$ cat src/rtl/cfglut_reconfig_ctrl_if.sv
// rtl/cfglut_reconfig_ctrl_if.sv - request handshake and CFGLUT5 config bus between requester/LUT bank and controller
interface cfglut_reconfig_ctrl_if #(
   parameter int NUM_LUTS = 4,
   parameter int SEL_W    = 2
);
   logic                REQ_VALID;
   logic                REQ_READY;
   logic [SEL_W-1:0]    REQ_SEL;
   logic [31:0]         REQ_INIT;
   logic                CDI;
   logic [NUM_LUTS-1:0] CE;
   logic [NUM_LUTS-1:0] CDO;
   logic                BUSY;
   logic                DONE;
   logic                ERR;
   logic [31:0]         RDBK_DATA;

   // Requester and LUT bank side.
   modport master (
      output REQ_VALID, REQ_SEL, REQ_INIT, CDO,
      input  REQ_READY, CDI, CE, BUSY, DONE, ERR, RDBK_DATA
   );

   // Reconfiguration controller side.
   modport slave (
      input  REQ_VALID, REQ_SEL, REQ_INIT, CDO,
      output REQ_READY, CDI, CE, BUSY, DONE, ERR, RDBK_DATA
   );
endinterface

$ cat src/rtl/cfglut_reconfig_ctrl.sv
// rtl/cfglut_reconfig_ctrl.sv - serial INIT loader for a CFGLUT5 bank; optional readback via CFGLUT_READBACK_EN
module cfglut_reconfig_ctrl #(
   parameter int NUM_LUTS = 4,
   parameter int SEL_W    = 2
) (
   input logic                   CLK,
   input logic                   RST,
   cfglut_reconfig_ctrl_if.slave bus
);

   localparam logic [31:0] NUM_LUTS_W = NUM_LUTS;

   typedef enum logic [1:0] {
      IDLE  = 2'd0,
      SHIFT = 2'd1,
      FIN   = 2'd2
   } state_t;

   state_t              state_q, state_d;
   logic [4:0]          cnt_q, cnt_d;
   logic [31:0]         shreg_q, shreg_d;
   logic [SEL_W-1:0]    sel_q, sel_d;
   logic                cdi_q, cdi_d;
   logic [NUM_LUTS-1:0] ce_q, ce_d;
   logic                sel_ok;
   logic                accept;

   // Out-of-range selects decode to an all-zero enable, so no LUT is touched.
   function automatic logic [NUM_LUTS-1:0] decode_sel(input logic [SEL_W-1:0] s);
      logic [NUM_LUTS-1:0] v;
      v = '0;
      for (int i = 0; i < NUM_LUTS; i++) begin
         if (32'(s) == 32'(i)) v[i] = 1'b1;
      end
      return v;
   endfunction

   assign sel_ok = (32'(sel_q) < NUM_LUTS_W);
   assign accept = (state_q == IDLE) && bus.REQ_VALID;

   // State, counter, latched request and the registered CE/CDI drive.
   always_ff @(posedge CLK) begin
      if (RST) begin
         state_q <= IDLE;
         cnt_q   <= '0;
         shreg_q <= '0;
         sel_q   <= '0;
         cdi_q   <= 1'b0;
         ce_q    <= '0;
      end else begin
         state_q <= state_d;
         cnt_q   <= cnt_d;
         shreg_q <= shreg_d;
         sel_q   <= sel_d;
         cdi_q   <= cdi_d;
         ce_q    <= ce_d;
      end
   end

   // Next state: CDI/CE are computed one cycle ahead so the LUT sees them as flop outputs.
   // shreg holds the bits still to be sent, MSB next, after the one already on CDI.
   always_comb begin
      state_d = state_q;
      cnt_d   = cnt_q;
      shreg_d = shreg_q;
      sel_d   = sel_q;
      cdi_d   = cdi_q;
      ce_d    = ce_q;
      case (state_q)
         IDLE: begin
            if (bus.REQ_VALID) begin
               sel_d   = bus.REQ_SEL;
               shreg_d = {bus.REQ_INIT[30:0], 1'b0};
               cdi_d   = bus.REQ_INIT[31];
               ce_d    = decode_sel(bus.REQ_SEL);
               cnt_d   = '0;
               state_d = SHIFT;
            end
         end
         SHIFT: begin
            cnt_d = cnt_q + 5'd1;
            if (cnt_q == 5'd31) begin
               cdi_d   = 1'b0;
               ce_d    = '0;
               state_d = FIN;
            end else begin
               cdi_d   = shreg_q[31];
               shreg_d = {shreg_q[30:0], 1'b0};
            end
         end
         FIN: begin
            state_d = IDLE;
         end
         default: begin
            state_d = IDLE;
            cdi_d   = 1'b0;
            ce_d    = '0;
         end
      endcase
   end

   assign bus.CDI       = cdi_q;
   assign bus.CE        = ce_q;
   assign bus.REQ_READY = (state_q == IDLE);
   assign bus.BUSY      = (state_q != IDLE);
   assign bus.DONE      = (state_q == FIN);
   assign bus.ERR       = (state_q == FIN) && !sel_ok;

`ifdef CFGLUT_READBACK_EN
   logic [31:0] rdbk_q;
   logic        cdo_bit;

   // Old bit 31-k of the selected LUT sits on its CDO just before shift edge k.
   always_comb begin
      cdo_bit = 1'b0;
      for (int i = 0; i < NUM_LUTS; i++) begin
         if (32'(sel_q) == 32'(i)) cdo_bit = bus.CDO[i];
      end
   end

   // Capture the outgoing truth table; cleared on accept, held after FIN.
   always_ff @(posedge CLK) begin
      if (RST) begin
         rdbk_q <= '0;
      end else if (accept) begin
         rdbk_q <= '0;
      end else if (state_q == SHIFT) begin
         rdbk_q <= {rdbk_q[30:0], cdo_bit};
      end
   end

   assign bus.RDBK_DATA = rdbk_q;
`else
   logic unused_cdo;
   logic unused_accept;

   assign unused_cdo    = ^bus.CDO;
   assign unused_accept = accept;
   assign bus.RDBK_DATA = '0;
`endif

endmodule

$ cat src/flat_wrapper.sv
// flat-port wrapper written by rule: the top's interface ports become plain ports
module cfglut_reconfig_ctrl_flat 
#(
   parameter int NUM_LUTS = 4,
   parameter int SEL_W    = 2
)
  (CLK, RST, bus_REQ_VALID, bus_REQ_SEL, bus_REQ_INIT, bus_CDO, bus_REQ_READY, bus_CDI, bus_CE, bus_BUSY, bus_DONE, bus_ERR, bus_RDBK_DATA);
  cfglut_reconfig_ctrl_if #(.NUM_LUTS(NUM_LUTS), .SEL_W(SEL_W)) bus_i ();
  input logic CLK;
  input logic RST;
  input wire logic [$bits(bus_i.REQ_VALID)-1:0] bus_REQ_VALID;
  input wire logic [$bits(bus_i.REQ_SEL)-1:0] bus_REQ_SEL;
  input wire logic [$bits(bus_i.REQ_INIT)-1:0] bus_REQ_INIT;
  input wire logic [$bits(bus_i.CDO)-1:0] bus_CDO;
  output wire logic [$bits(bus_i.REQ_READY)-1:0] bus_REQ_READY;
  output wire logic [$bits(bus_i.CDI)-1:0] bus_CDI;
  output wire logic [$bits(bus_i.CE)-1:0] bus_CE;
  output wire logic [$bits(bus_i.BUSY)-1:0] bus_BUSY;
  output wire logic [$bits(bus_i.DONE)-1:0] bus_DONE;
  output wire logic [$bits(bus_i.ERR)-1:0] bus_ERR;
  output wire logic [$bits(bus_i.RDBK_DATA)-1:0] bus_RDBK_DATA;
  assign bus_i.REQ_VALID = bus_REQ_VALID;
  assign bus_i.REQ_SEL = bus_REQ_SEL;
  assign bus_i.REQ_INIT = bus_REQ_INIT;
  assign bus_i.CDO = bus_CDO;
  assign bus_REQ_READY = bus_i.REQ_READY;
  assign bus_CDI = bus_i.CDI;
  assign bus_CE = bus_i.CE;
  assign bus_BUSY = bus_i.BUSY;
  assign bus_DONE = bus_i.DONE;
  assign bus_ERR = bus_i.ERR;
  assign bus_RDBK_DATA = bus_i.RDBK_DATA;
  cfglut_reconfig_ctrl #(.NUM_LUTS(NUM_LUTS), .SEL_W(SEL_W)) u_core (.CLK(CLK), .RST(RST), .bus(bus_i));
endmodule
$ cat config.mk
export PLATFORM = asap7
export DESIGN_NAME = cfglut_reconfig_ctrl_flat
export DESIGN_NICKNAME = d
export VERILOG_FILES = /design/src/rtl/cfglut_reconfig_ctrl_if.sv /design/src/rtl/cfglut_reconfig_ctrl.sv /design/src/flat_wrapper.sv
export SDC_FILE = /design/constraint.sdc
export NUM_CORES = 1
export LEC_CHECK = 0
export ABC_AREA = 0
export BUFFER_PORTS_ARGS = -buffer_cell BUFx4_ASAP7_75t_R
export CORE_MARGIN = 1
export CORE_UTILIZATION = 57
export CORNER = BC
export DETAILED_ROUTE_END_ITERATION = 10
export PLACE_DENSITY = 0.95
export SLEW_MARGIN = 40
export SYNTH_ARGS = -nofsm -noshare
export SYNTH_HDL_FRONTEND = slang
export SYNTH_SLANG_ARGS = --single-unit
$ cat constraint.sdc
# times in ps, capacitances in fF
create_clock -name CLK -period 471 [get_ports CLK]
set_input_delay 70.65 -clock CLK [delete_from_list [all_inputs] [get_ports CLK]]
set_output_delay 70.65 -clock CLK [all_outputs]
set_load 3 [all_outputs]
# Yosys cells after proc, flatten, opt, wreduce, memory -nomap -nowiden
# Cells that the tools add are included.
# W data, S select, Z words.
dict set report word_totals {
  reg_bits 44
  in_bits 41
  output_inout_bits 41
  elab_cells 43
}
dict set report op_classes {
  addsub 1
  eq_ne 9
  muxes 18
  bitwise_logic 1
  n_reduce_logical 9
}
# op count
set ops {}
lappend ops {{$mux W32} 2}
lappend ops {{$pmux W32 S2} 1}
lappend ops {{$pmux W4 S3} 1}
lappend ops {{$pmux W5 S2} 1}
lappend ops {{$mux W4} 2}
lappend ops {{$eq A2 B2 Y1 const B} 3}
lappend ops {{$mux W1} 6}
lappend ops {{$reduce_and A2 Y1} 3}
lappend ops {{$reduce_and A3 Y1} 2}
lappend ops {{$add A5 B1 Y5 const B} 1}
lappend ops {{$eq A5 B5 Y1 const B} 1}
lappend ops {{$mux W5} 1}
lappend ops {{$eq A2 B1 Y1 const B} 2}
lappend ops {{$logic_not A2 Y1} 2}
lappend ops {{$mux W2} 2}
lappend ops {{$ne A2 B2 Y1 const B} 2}
lappend ops {{$pmux W2 S2} 1}
lappend ops {{$reduce_bool A2 Y1} 2}
lappend ops {{$pmux W1 S3} 1}
lappend ops {{$ne A2 B1 Y1 const B} 1}
lappend ops {{$not A1 Y1} 1}

# Logic depth before layout (Yosys ltp)
# Gate-level depths: netlist (run 1).
dict set report depth {
  depth_word 4
  ltp_mapped 7
}

# Worst setup path after synthesis (run 1)
# Ideal clock, no wire load.
dict set report synth_timing {
  path_type {input to register}
  from {in RST}
  to {reg u_core.ce_q[2], in the netlist u_core.bus.CE[2]}
  arrival_time_ps 182.0
  required_time_ps 455.8
  slack_ps 273.9
  path_stages 5
  path_buffers 1
  path_cell_list {BUFx2 > INVx1 > AND2x2 > AND5x1 > AO21x1}
}
# element line
set synth_rtl {}
lappend synth_rtl {{start, declared} flat_wrapper.sv:10} ;# input logic RST;
lappend synth_rtl {{end signal, assigned} cfglut_reconfig_ctrl.sv:49} ;# ce_q <= '0;
lappend synth_rtl {{end signal, assigned} cfglut_reconfig_ctrl.sv:56} ;# ce_q <= ce_d;
lappend synth_rtl {{end, declared} cfglut_reconfig_ctrl.sv:24} ;# logic [NUM_LUTS-1:0] ce_q, ce_d;

# Worst setup path in the final report (run 1)
dict set report layout_timing {
  from {reg u_core.state_q[0]}
  to {reg u_core.shreg_q[13]}
}
dict set report layout_between {
  elab_chain_len 3
  elab_cells_between_ends 7
}
# element line
set layout_lines {}
lappend layout_lines {{start, declared} cfglut_reconfig_ctrl.sv:19} ;# state_t state_q, state_d;
lappend layout_lines {{start signal, assigned} cfglut_reconfig_ctrl.sv:51} ;# state_q <= state_d;
lappend layout_lines {{$eq A2 B1 Y1 / $logic_not A2 Y1 (equally long branches)} --}
lappend layout_lines {{$ne A2 B2 Y1 (no source line) / $reduce_bool A2 Y1 (equally long branches)} --}
lappend layout_lines {{$reduce_and A3 Y1 (no source line)} --}
lappend layout_lines {{end signal, assigned} cfglut_reconfig_ctrl.sv:53} ;# shreg_q <= shreg_d;
lappend layout_lines {{end, declared} cfglut_reconfig_ctrl.sv:21} ;# logic [31:0] shreg_q, shreg_d;
# Parallel ways exist; a longest one is shown, timed or not.
# A chain may end at the register's enable or synchronous reset.

==> results.md, run 1 <==
- R2r setup slk: 195 ps
- Hold Startpoint: u_core.cnt_q[4]
- M3 WL: 297 µm
- Top sig layer: M5
- Die area: 99.1 µm²
- Top FF cell, synth: DFFHQNx1
- Critical path required time: 503 ps
- Cells on worst reg2reg path: 5
- Psw: 94.1 µW
- Net Sw Frac: 29.6%
- Cts bufs inserted: 5
- Synth Area per Inst: 0.114 µm²
- Number of vias per cell: 6.42
- Hold_buf cts: 0
- Fin nets: 387
- Top-Level Pins: 82
- Period utilization: 58.7%
- Fin area: 39.7 µm²
- Status: completed
- CP arrival: 308 ps
- Area contributors post-synth: DFFHQNx1, OA211x2, BUFx2, AO21x1, AND3x1
- Largest net degree at the start of global routing: 41
- Comb pwr share: 30.2%
- Ant diodes: 0
- Die W: 9.96 µm
- Total global-route track usage: 7.95%
- Clock Path Buffers: 2
- Clk_skew: 3.43 ps
- DR pass1 iterations: 4
- Worst reg2reg path startpoint: u_core.state_q[0]
- WL/cell: 1.56 µm
- Worst Path Max Fanout: 35
- Die height: 9.96 µm
- Sequential power share: 50.0%
- Hold crit path type: reg -> reg
- Top Family by Delay on Critical Path: buffers and inverters
- Starting density of the core: 58.5%
- RSZ-0062 raised after global routing: false
- Biggest area consumer among synthesized cells: DFFHQNx1
- Crit. End Element: flop
- Slowest-stage cell, CP: DFFHQNx1
- Root Driver: BUFx2
- Via Count: 2,592
- Post-DP HPWL: 446 µm
- Quantity of gates resized following cts: 0
- Top-area cell type share of the netlist area: 34.7%
- Cells after Synth: 317
- R2R Path End: u_core.shreg_q[13]
- Wire length on M2: 223 µm
- Final hold violations: 0
- Final wirelength: 631 µm
- Worst-Margin Slew: 147 ps
- Crit path launch type: flop
- CTS tree: built
- Hold Crit Depth: 2
- Clock transition at path regs: 29 ps
- Wire length on M4: 66 µm
- Clock latency on the worst-skew pair: 40 ps
- Core Rows: 29
- Post-CTS setup buffers: 0
- WP buf/inv: 2
- Remaining global-route overflow: 0
- Total of warnings raised by yosys: 1
- Max-slew violations: 0
- Setup-failing EPs final: 0
- Final Power: 318 µW
- Minimum clock period: 276 ps
- Final GP Congestion: 0.537
- CP cell instances: INVx1 -> BUFx3 -> NAND2x2 -> OA211x2 -> OA21x2
- Internal Power: 224 µW
- Max VDD drop: 1.86 mV
- Post-Route Setup TNS: 0 ps
- Share of layout cells above drive strength 1: 36.4%
- Yosys cell types: 28
- Port Buffers: 44
- Static Leak: 0.0241 µW
- Vias in the first global route: 2,567
- Hold path endpoint: u_core.state_q[1]
- Setup WS pre-CTS: 199 ps
- Slew HR: 54.1%
- Most frequent cell after synthesis: BUFx2
- Sink Count: 43
- Pwr dens: 8010 nW/µm²
- Slowest stage delay, CP: 62 ps
- Core ar.: 61.7 µm²
- Final worst slack: 195 ps
- Area grow syn2layout: 10.1%
- Max Cap Viol: 0
- Clock network power share: 19.7%
- Placed cell area: 39.2 µm²
- First-pass GRT wire length: 1.05 mm
- H-tree depth: 2
- Synth Register Bits: 43
- Post-route DRC violation count: 0
- Crit Path Class: reg -> reg
- Final core occ: 64.4%
- Detail Route Antenna Nets: 0
- Fmax: 3620 MHz
- Post-synth ARST share: 0%
- Post-synth top cells: BUFx2, INVx1, DFFHQNx1
- Initial DRC count: 89
- Post-Syn Area: 36.1 µm²
- Sequential element share of the synthesized area: 34.7%
==> cell type report <==
class | instances | area [µm²]
clock buffers | 6 | 0.437
multi-input cells | 173 | 17.0
repair buffers | 46 | 4.67
clock inverters | 1 | 0.0729
fillers | 332 | 22.0
inverters | 44 | 1.92
well taps | 58 | 1.69
tie cells | 33 | 1.44
flip-flops and latches | 43 | 12.5
==> worst reg2reg max path, delay by kind of cell, from the launching register on <==
| family | cells | stage delay [ps] |
|---|---|---|
| buf+inv | 2 | 97 |
| flops | 1 | 62 |
| simple gates | 1 | 56 |
| compound gates | 2 | 53 |
==> kinds of logic (layout without fill, tap and decap cells) <==
kind of cell	after synthesis	count (layout)	synth area share, %
other	1	33	0.121
AO/OA/AOI/OAI	82	82	23.8
AND/OR/NAND/NOR	91	91	23.2
flip-flops	43	43	34.7
buffers and inverters	100	97	18.1
==> worst max path at each step <==
stage	slack, ps	start	to	cells after the start
after global routing	186	u_core.state_q[0]	u_core.shreg_q[13]	5
after floorplan	274	RST	u_core.bus.CE[2]	5
after global placement	201	u_core.state_q[0]	u_core.shreg_q[13]	5
after CTS	200	u_core.state_q[0]	u_core.shreg_q[13]	5
final	195	u_core.state_q[0]	u_core.shreg_q[13]	5
after detailed placement	199	u_core.state_q[0]	u_core.shreg_q[13]	5
==> layout by cell type (no fill, tap or decap), types with 3 or more instances in the layout <==
master / count
OR3x1: 4
DFFHQNx1: 43
OA211x2: 33
NOR2x1: 8
OR2x2: 27
BUFx2: 6
OA21x2: 3
AND3x1: 30
AO21x1: 38
BUFx4: 44
OAI21x1: 3
NAND2x1: 5
OR2x4: 3
AND2x2: 3
TIELOx1: 33
INVx1: 44
AND5x1: 4
==> sequential cells by signal (all words and copies together), names as in the netlist <==
name	cells
u_core.shreg_q	31
u_core.cnt_q	5
u_core.bus.CE	4
u_core.state_q	2
u_core.bus.CDI	1
==> power by group through the flow <==
stage                     logic [µW]  registers, µW  clock network, µW
after global placement          94.5            164                  0
final                           96.3            159               62.7
after CTS                       95.7            159               62.4
after detailed placement        95.4            165                  0
after global routing             100            160               66.2
after floorplan                 89.7            163                  0
==> routing by layer <==
layer | vias to the layer above | track usage (%)
M1 | 1048 | -
M2 | 1303 | 16.2
M3 | 186 | 15.5
M4 | 55 | 3.35
M5 | 0 | 3.75
M6 | 0 | 0
M7 | - | 0
==> stage by stage <==
| stage | hold WS, ps | instances |
|---|---|---|
| floorplan | 43.7 | 349 |
| global placement | 45.1 | 397 |
| detailed placement | 47.4 | 397 |
| CTS | 45.1 | 404 |
| global route | 44.0 | 404 |
| finish | 44.6 | 404 |
No activity file was read; power rests on OpenSTA's default activity.
==> inputs of run 2 (changes only) <==
- ABC_AREA: 0 -> 1
- CORE_UTILIZATION: 57 -> 50
- PLACE_DENSITY: 0.95 -> 0.89
- clock period: 471 -> 230 ps (I/O delays scaled with it)
==> run 2 against run 1 <==
First-iteration DRC count fell by 67%; hold slack got worse by 32 ps; die area rose by 30%; clock-buffer cell count rose by 2; final cell count rose by 14%; setup slack got worse by 170 ps; critical path type unchanged; critical endpoint is now u_core.shreg_q[16]; sequential share of layout area fell by 5.7 points; largest cell class unchanged.
==> results.md, run 2 <==
- Worst-Margin Slew: 133 ps (was 147 ps)
- Core ar.: 85.3 µm² (was 61.7 µm²)
- Period utilization: 90.2% (was 58.7%)
- Layout Cells excl Fill: 460 (was 404)
- Crit Path Class: reg -> reg (unchanged)
- Psw: 257 µW (was 94.1 µW)
- Core Rows: 34 (was 29)
- Sink Count: 43 (unchanged)
- Hold_buf cts: 0 (unchanged)
- Top-area cell type share of the netlist area: 28.7% (was 34.7%)
- Multi-input gate area: 23.9 µm² (was 17.0 µm²)
- Crit. End Element: flop (unchanged)
- Post-DP HPWL: 519 µm (was 446 µm)
- Setup-failing EPs final: 0 (unchanged)
- Post-Route Setup TNS: 0 ps (unchanged)
- Max VDD drop: 5.58 mV (was 1.86 mV)
- Sequential power share: 43.0% (was 50.0%)
- CP arrival: 234 ps (was 308 ps)
- Final worst slack: 22.5 ps (was 195 ps)
- Die area: 129 µm² (was 99.1 µm²)
- Slew HR: 58.5% (was 54.1%)
- Wire length on M2: 245 µm (was 223 µm)
- Minimum clock period: 207 ps (was 276 ps)
- Crit path launch type: flop (unchanged)
- M3 WL: 331 µm (was 297 µm)
- Commonest non-fill, non-tap cell in the layout: OAI21x1
- Clock Path Buffers: 2 (unchanged)
- Detail Route Antenna Nets: 0 (unchanged)
- Sequential element share of the synthesized area: 28.7% (was 34.7%)
- Final wirelength: 699 µm (was 631 µm)
- Largest net degree at the start of global routing: 38 (was 41)
- Die height: 11.3 µm (was 9.96 µm)
- Max Cap Viol: 0 (unchanged)
- Yosys cell types: 21 (was 28)
- Final GP Congestion: 0.520 (was 0.537)
- Ant diodes: 0 (unchanged)
- Starting density of the core: 51.2% (was 58.5%)
- Clk_skew: 4.79 ps (was 3.43 ps)
- Top-Level Pins: 82 (unchanged)
- Via Count: 2,818 (was 2,592)
- Clock transition at path regs: 31 ps (was 29 ps)
- Port Buffers: 44 (unchanged)
- Critical path required time: 257 ps (was 503 ps)
- Dpl cells: 452 (was 397)
- Fill cells: 453 (was 332)
- Pwr dens: 15,500 nW/µm² (was 8010 nW/µm²)
- Quantity of gates resized following cts: 0 (unchanged)
- Top FF cell, synth: DFFHQNx1 (unchanged)
- Static Leak: 0.0266 µW (was 0.0241 µW)
- Most frequent cell after synthesis: OAI21x1 (was BUFx2)
- Internal Power: 493 µW (was 224 µW)
- Fin nets: 432 (was 387)
- Synth Area per Inst: 0.122 µm² (was 0.114 µm²)
- WL/cell: 1.52 µm (was 1.56 µm)
- CTS tree: built (unchanged)
- Number of vias per cell: 6.13 (was 6.42)
- Cells after Synth: 358 (was 317)
- DR pass1 iterations: 3 (was 4)
- Wire length on M4: 78 µm (was 66 µm)
- Hold crit path type: in -> reg (was reg -> reg)
- Post-synth ARST share: 0% (unchanged)
- Post-Syn Area: 43.6 µm² (was 36.1 µm²)
- Status: completed (unchanged)
- Area grow syn2layout: 11.2% (was 10.1%)
- Post-CTS setup buffers: 0 (unchanged)
- Root Driver: BUFx2 (unchanged)
- Area contributors post-synth: DFFHQNx1, OAI21x1, NAND3x1, AOI21x1, BUFx2 (was DFFHQNx1, OA211x2, BUFx2, AO21x1, AND3x1)
- Clock network power share: 27.3% (was 19.7%)
- Die W: 11.3 µm (was 9.96 µm)
- Synth Register Bits: 43 (unchanged)
- Max FFs per register: 31 (unchanged)
- Biggest area consumer among synthesized cells: DFFHQNx1 (unchanged)
- Post-route DRC violation count: 0 (unchanged)
- First-pass GRT wire length: 1.22 mm (was 1.05 mm)
- Max-slew violations: 0 (unchanged)
- Largest Register: u_core.shreg_q (unchanged)
- Worst Path Max Fanout: 35 (unchanged)
- Hold Slack: 12.7 ps (was 44.6 ps)
- Share of layout cells above drive strength 1: 19.6% (was 36.4%)
- Net Sw Frac: 34.2% (was 29.6%)
- Fmax: 4820 MHz (was 3620 MHz)
- Comb pwr share: 29.7% (was 30.2%)
- Total of warnings raised by yosys: 1 (unchanged)
- Vias in the first global route: 2,889 (was 2,567)
- Most frequent cells in the layout: OAI21x1, INVx1, BUFx4 (was INVx1, BUFx4, DFFHQNx1)
- Total global-route track usage: 7.21% (was 7.95%)
- Setup WS pre-CTS: 33.1 ps (was 199 ps)
- Final hold violations: 0 (unchanged)
- H-tree depth: 2 (unchanged)
- Cts bufs inserted: 5 (unchanged)
- RSZ-0062 raised after global routing: false (unchanged)
- Clock latency on the worst-skew pair: 41 ps (was 40 ps)
- Initial DRC count: 29 (was 89)
- Register area: 12.5 µm² (unchanged)
- Remaining global-route overflow: 0 (unchanged)
- Post-synth top cells: OAI21x1, INVx1, BUFx2 (was BUFx2, INVx1, DFFHQNx1)
run 2: critical path: stages, from the launching register on:
cell,delay [ps]
DFFHQNx1,55
INVx2,15
NAND2x2,15
BUFx3,46
NAND2x1,15
OAI21x1,11
OAI21x1,13
AOI21x1,11
run 2: final timing paths:
kind / from / end / slack (ps) / cells past startpoint
worst max-delay path: u_core.state_q[0] / u_core.shreg_q[16] / 23 / 7
worst min-delay path: bus_REQ_INIT[0] / u_core.shreg_q[1] / 13 / 3
worst max register to register: u_core.state_q[0] / u_core.shreg_q[16] / 23 / 7
worst min register to register: u_core.shreg_q[16] / u_core.shreg_q[17] / 45 / 3
run 2: cell families after synthesis:
family	synth area share, %
AOI/OAI and AO/OA	30.5
buffers and inverters	16.4
and+or+nand+nor	24.3
DFF	28.7
other	0.100
run 2: stage by stage:
step                      cell area [µm²]  power, µW  util (%)
after global placement               47.5        554      55.7
after detailed placement             47.5        556      55.7
after global routing                 48.5        773      56.9
after CTS                            48.5        754      56.9
final                                48.5        750      56.9
after floorplan                      45.0        536         -
run 2: per-layer routing:
metal	GRT usage, %	up-vias	share of wire, %
M1	-	1156	-
M4	2.99	48	11
M3	14.0	154	47
M2	15.7	1460	35
M6	0	0	0
M7	0	-	0
M5	2.70	0	6.2
run 2: cell type report:
cell class | instances | share of cell area [%]
Timing Repair Buffer | 53 | 11.0
Tie cell | 33 | 2.98
Clock buffer | 8 | 2.13
Tap cell | 68 | 4.09
Sequential cell | 43 | 25.9
Inverter | 51 | 4.69
Multi-Input combinational cell | 204 | 49.2
run 2: power by group through the flow:
stage | combinational, µW | clock [µW] | sequential (µW)
3_3_place_gp | 221 | 0 | 333
6_report | 223 | 205 | 323
4_1_cts | 223 | 207 | 323
3_5_place_dp | 223 | 0 | 334
5_1_grt | 234 | 215 | 324
2_1_floorplan | 203 | 0 | 332
==> inputs of run 3 (changes only) <==
- CORE_UTILIZATION: 50 -> 51
- CTS_BUF_LIST: not set -> BUFx8_ASAP7_75t_R
- PLACE_DENSITY: 0.89 -> 0.9
==> run 3 against run 2 <==
Non-clock buffer count rose by 3; critical endpoint is now u_core.shreg_q[29]; sequential power about the same; routed wire length up 2.0%; combinational power barely moved; clock-buffer cell count decreased by 3; design area up 0.69%; hold slack improved by 7.6 ps; fmax shrank 3.4%; final cell count rose by 0.22%; first-iteration DRC count up 93%.
==> results.md, run 3 (synthesis gave the netlist of run 2 again) <==
- Status: completed (unchanged)
- Die area: 127 µm² (was 129 µm²)
- First-pass GRT wire length: 1.21 mm (was 1.22 mm)
- Die height: 11.2 µm (was 11.3 µm)
- Number of vias per cell: 6.04 (was 6.13)
- Period utilization: 93.4% (was 90.2%)
- Post-DP HPWL: 544 µm (was 519 µm)
- Post-CTS setup buffers: 0 (unchanged)
- Hold Slack: 20.2 ps (was 12.7 ps)
- Max VDD drop: 4.19 mV (was 5.58 mV)
- Port Buffers: 44 (unchanged)
- Post-route DRC violation count: 0 (unchanged)
- Pwr dens: 15,400 nW/µm² (was 15,500 nW/µm²)
- Top-Level Pins: 82 (unchanged)
- WP buf/inv: 3 (was 2)
- Vias in the first global route: 2,883 (was 2,889)
- Hold crit path type: in -> reg (unchanged)
- Max FFs per register: 31 (unchanged)
- CP arrival: 238 ps (was 234 ps)
- Ant diodes: 0 (unchanged)
- Core ar.: 81.8 µm² (was 85.3 µm²)
- Hold_buf cts: 0 (unchanged)
- Hold Crit Depth: 3 (unchanged)
- Final hold violations: 0 (unchanged)
- Worst-Margin Slew: 114 ps (was 133 ps)
- Slowest-stage cell, CP: DFFHQNx1 (unchanged)
- Max Cap Viol: 0 (unchanged)
- Crit Path Class: reg -> reg (unchanged)
- Final wirelength: 713 µm (was 699 µm)
- Largest Register: u_core.shreg_q (unchanged)
- Worst Path Max Fanout: 24 (was 35)
- Detail Route Antenna Nets: 0 (unchanged)
- Layout Cells excl Fill: 461 (was 460)
- Die W: 11.2 µm (was 11.3 µm)
- Crit. End Element: flop (unchanged)
- Fmax: 4660 MHz (was 4820 MHz)
- Via Count: 2,786 (was 2,818)
- Max-slew violations: 0 (unchanged)
- Clock latency on the worst-skew pair: 37 ps (was 41 ps)
- Starting density of the core: 53.3% (was 51.2%)
- Setup-failing EPs final: 0 (unchanged)
- Critical path required time: 253 ps (was 257 ps)
- Largest net degree at the start of global routing: 36 (was 38)
- H-tree depth: 2 (unchanged)
- CP cell instances: INVx2 -> NAND2x2 -> BUFx3 -> AOI21x1 -> BUFx3 -> OAI21x1 -> AOI21x1 (was INVx2 -> NAND2x2 -> BUFx3 -> NAND2x1 -> OAI21x1 -> OAI21x1 -> AOI21x1)
- Cts bufs inserted: 5 (unchanged)
- Clk_skew: 2.33 ps (was 4.79 ps)
- Minimum clock period: 215 ps (was 207 ps)
- Final GP Congestion: 0.526 (was 0.520)
- Share of layout cells above drive strength 1: 20.3% (was 19.6%)
- Initial DRC count: 56 (was 29)
- Crit path launch type: flop (unchanged)
- Remaining global-route overflow: 0 (unchanged)
- Hold Startpoint: bus_REQ_INIT[0] (unchanged)
- Static Leak: 0.0270 µW (was 0.0266 µW)
- Cells on worst reg2reg path: 7 (unchanged)
- Hold path endpoint: u_core.shreg_q[1] (unchanged)
- Dpl cells: 453 (was 452)
- Slew HR: 64.4% (was 58.5%)
- DR pass1 iterations: 3 (unchanged)
- Clock Path Buffers: 2 (unchanged)
- Area grow syn2layout: 11.9% (was 11.2%)
- Most frequent cells in the layout: OAI21x1, INVx1, BUFx4 (unchanged)
- Post-Route Setup TNS: 0 ps (unchanged)
- R2R Path End: u_core.shreg_q[29] (was u_core.shreg_q[16])
- Quantity of gates resized following cts: 0 (unchanged)
- CTS tree: built (unchanged)
- Final worst slack: 15.2 ps (was 22.5 ps)
- Top Family by Delay on Critical Path: buffers and inverters (unchanged)
- Setup WS pre-CTS: 26.2 ps (was 33.1 ps)
- Root Driver: BUFx8 (was BUFx2)
- Commonest non-fill, non-tap cell in the layout: OAI21x1 (unchanged)
- RSZ-0062 raised after global routing: false (unchanged)
- Fin nets: 435 (was 432)
- Total global-route track usage: 7.25% (was 7.21%)
- R2r setup slk: 15 ps (was 23 ps)
- Sink Count: 43 (unchanged)
- Clock transition at path regs: 14 ps (was 31 ps)
- Worst reg2reg path startpoint: u_core.state_q[0] (unchanged)
- WL/cell: 1.55 µm (was 1.52 µm)
- Core Rows: 33 (was 34)
- Slowest stage delay, CP: 50 ps (was 55 ps)
- Final Power: 752 µW (was 750 µW)
[run 3: metrics by stage]
| step | cell area (µm²) | utilization, % |
|---|---|---|
| finish | 48.8 | 59.7 |
| global route | 48.8 | 59.7 |
| detailed placement | 47.8 | 58.4 |
| global placement | 47.8 | 58.4 |
| floorplan | 45.0 | - |
| CTS | 48.8 | 59.7 |
[run 3: area by class of cell]
class	count	area (µm²)
timing repair buffer	56	5.72
fill	443	33.0
tie	33	1.44
clock inverter	3	0.175
sequential	43	12.5
multi-input combinational	204	23.9
tap	66	1.92
clock buffer	5	0.875
inverter	51	2.27
[run 3: worst max path at each step]
stage / startpoint / end / slack [ps] / cells past startpoint
2_1_floorplan: u_core.cnt_q[0] / u_core.state_q[0] / 54 / 5
3_3_place_gp: u_core.state_q[0] / u_core.shreg_q[21] / 28 / 7
3_5_place_dp: u_core.state_q[0] / u_core.shreg_q[14] / 26 / 7
4_1_cts: u_core.state_q[0] / u_core.shreg_q[29] / 22 / 7
5_1_grt: u_core.state_q[0] / u_core.shreg_q[17] / 12 / 7
6_report: u_core.state_q[0] / u_core.shreg_q[29] / 15 / 7
[run 3: tightest hold or removal path: cells and delay by family]
| kind | cells | cell delay (ps) |
|---|---|---|
| buf+inv | 1 | 16 |
| simple gates | 1 | 9 |
| compound gates | 1 | 8 |
[run 3: per-layer routing]
metal  routed length, µm  track usage, %  vias up
M1                     -               -     1162
M2                   244            15.3     1432
M3                   346            14.6      146
M4                    78            2.78       46
M5                    44            2.68        0
M6                     0               0        0
M7                     0               0        -
[run 3: where the power goes]
| group | total, µW | switching [µW] | internal, µW |
|---|---|---|---|
| clock | 201 | 97.9 | 103 |
| sequential | 325 | 15.3 | 309 |
| combinational | 226 | 146 | 79.9 |
| total | 752 | 260 | 492 |
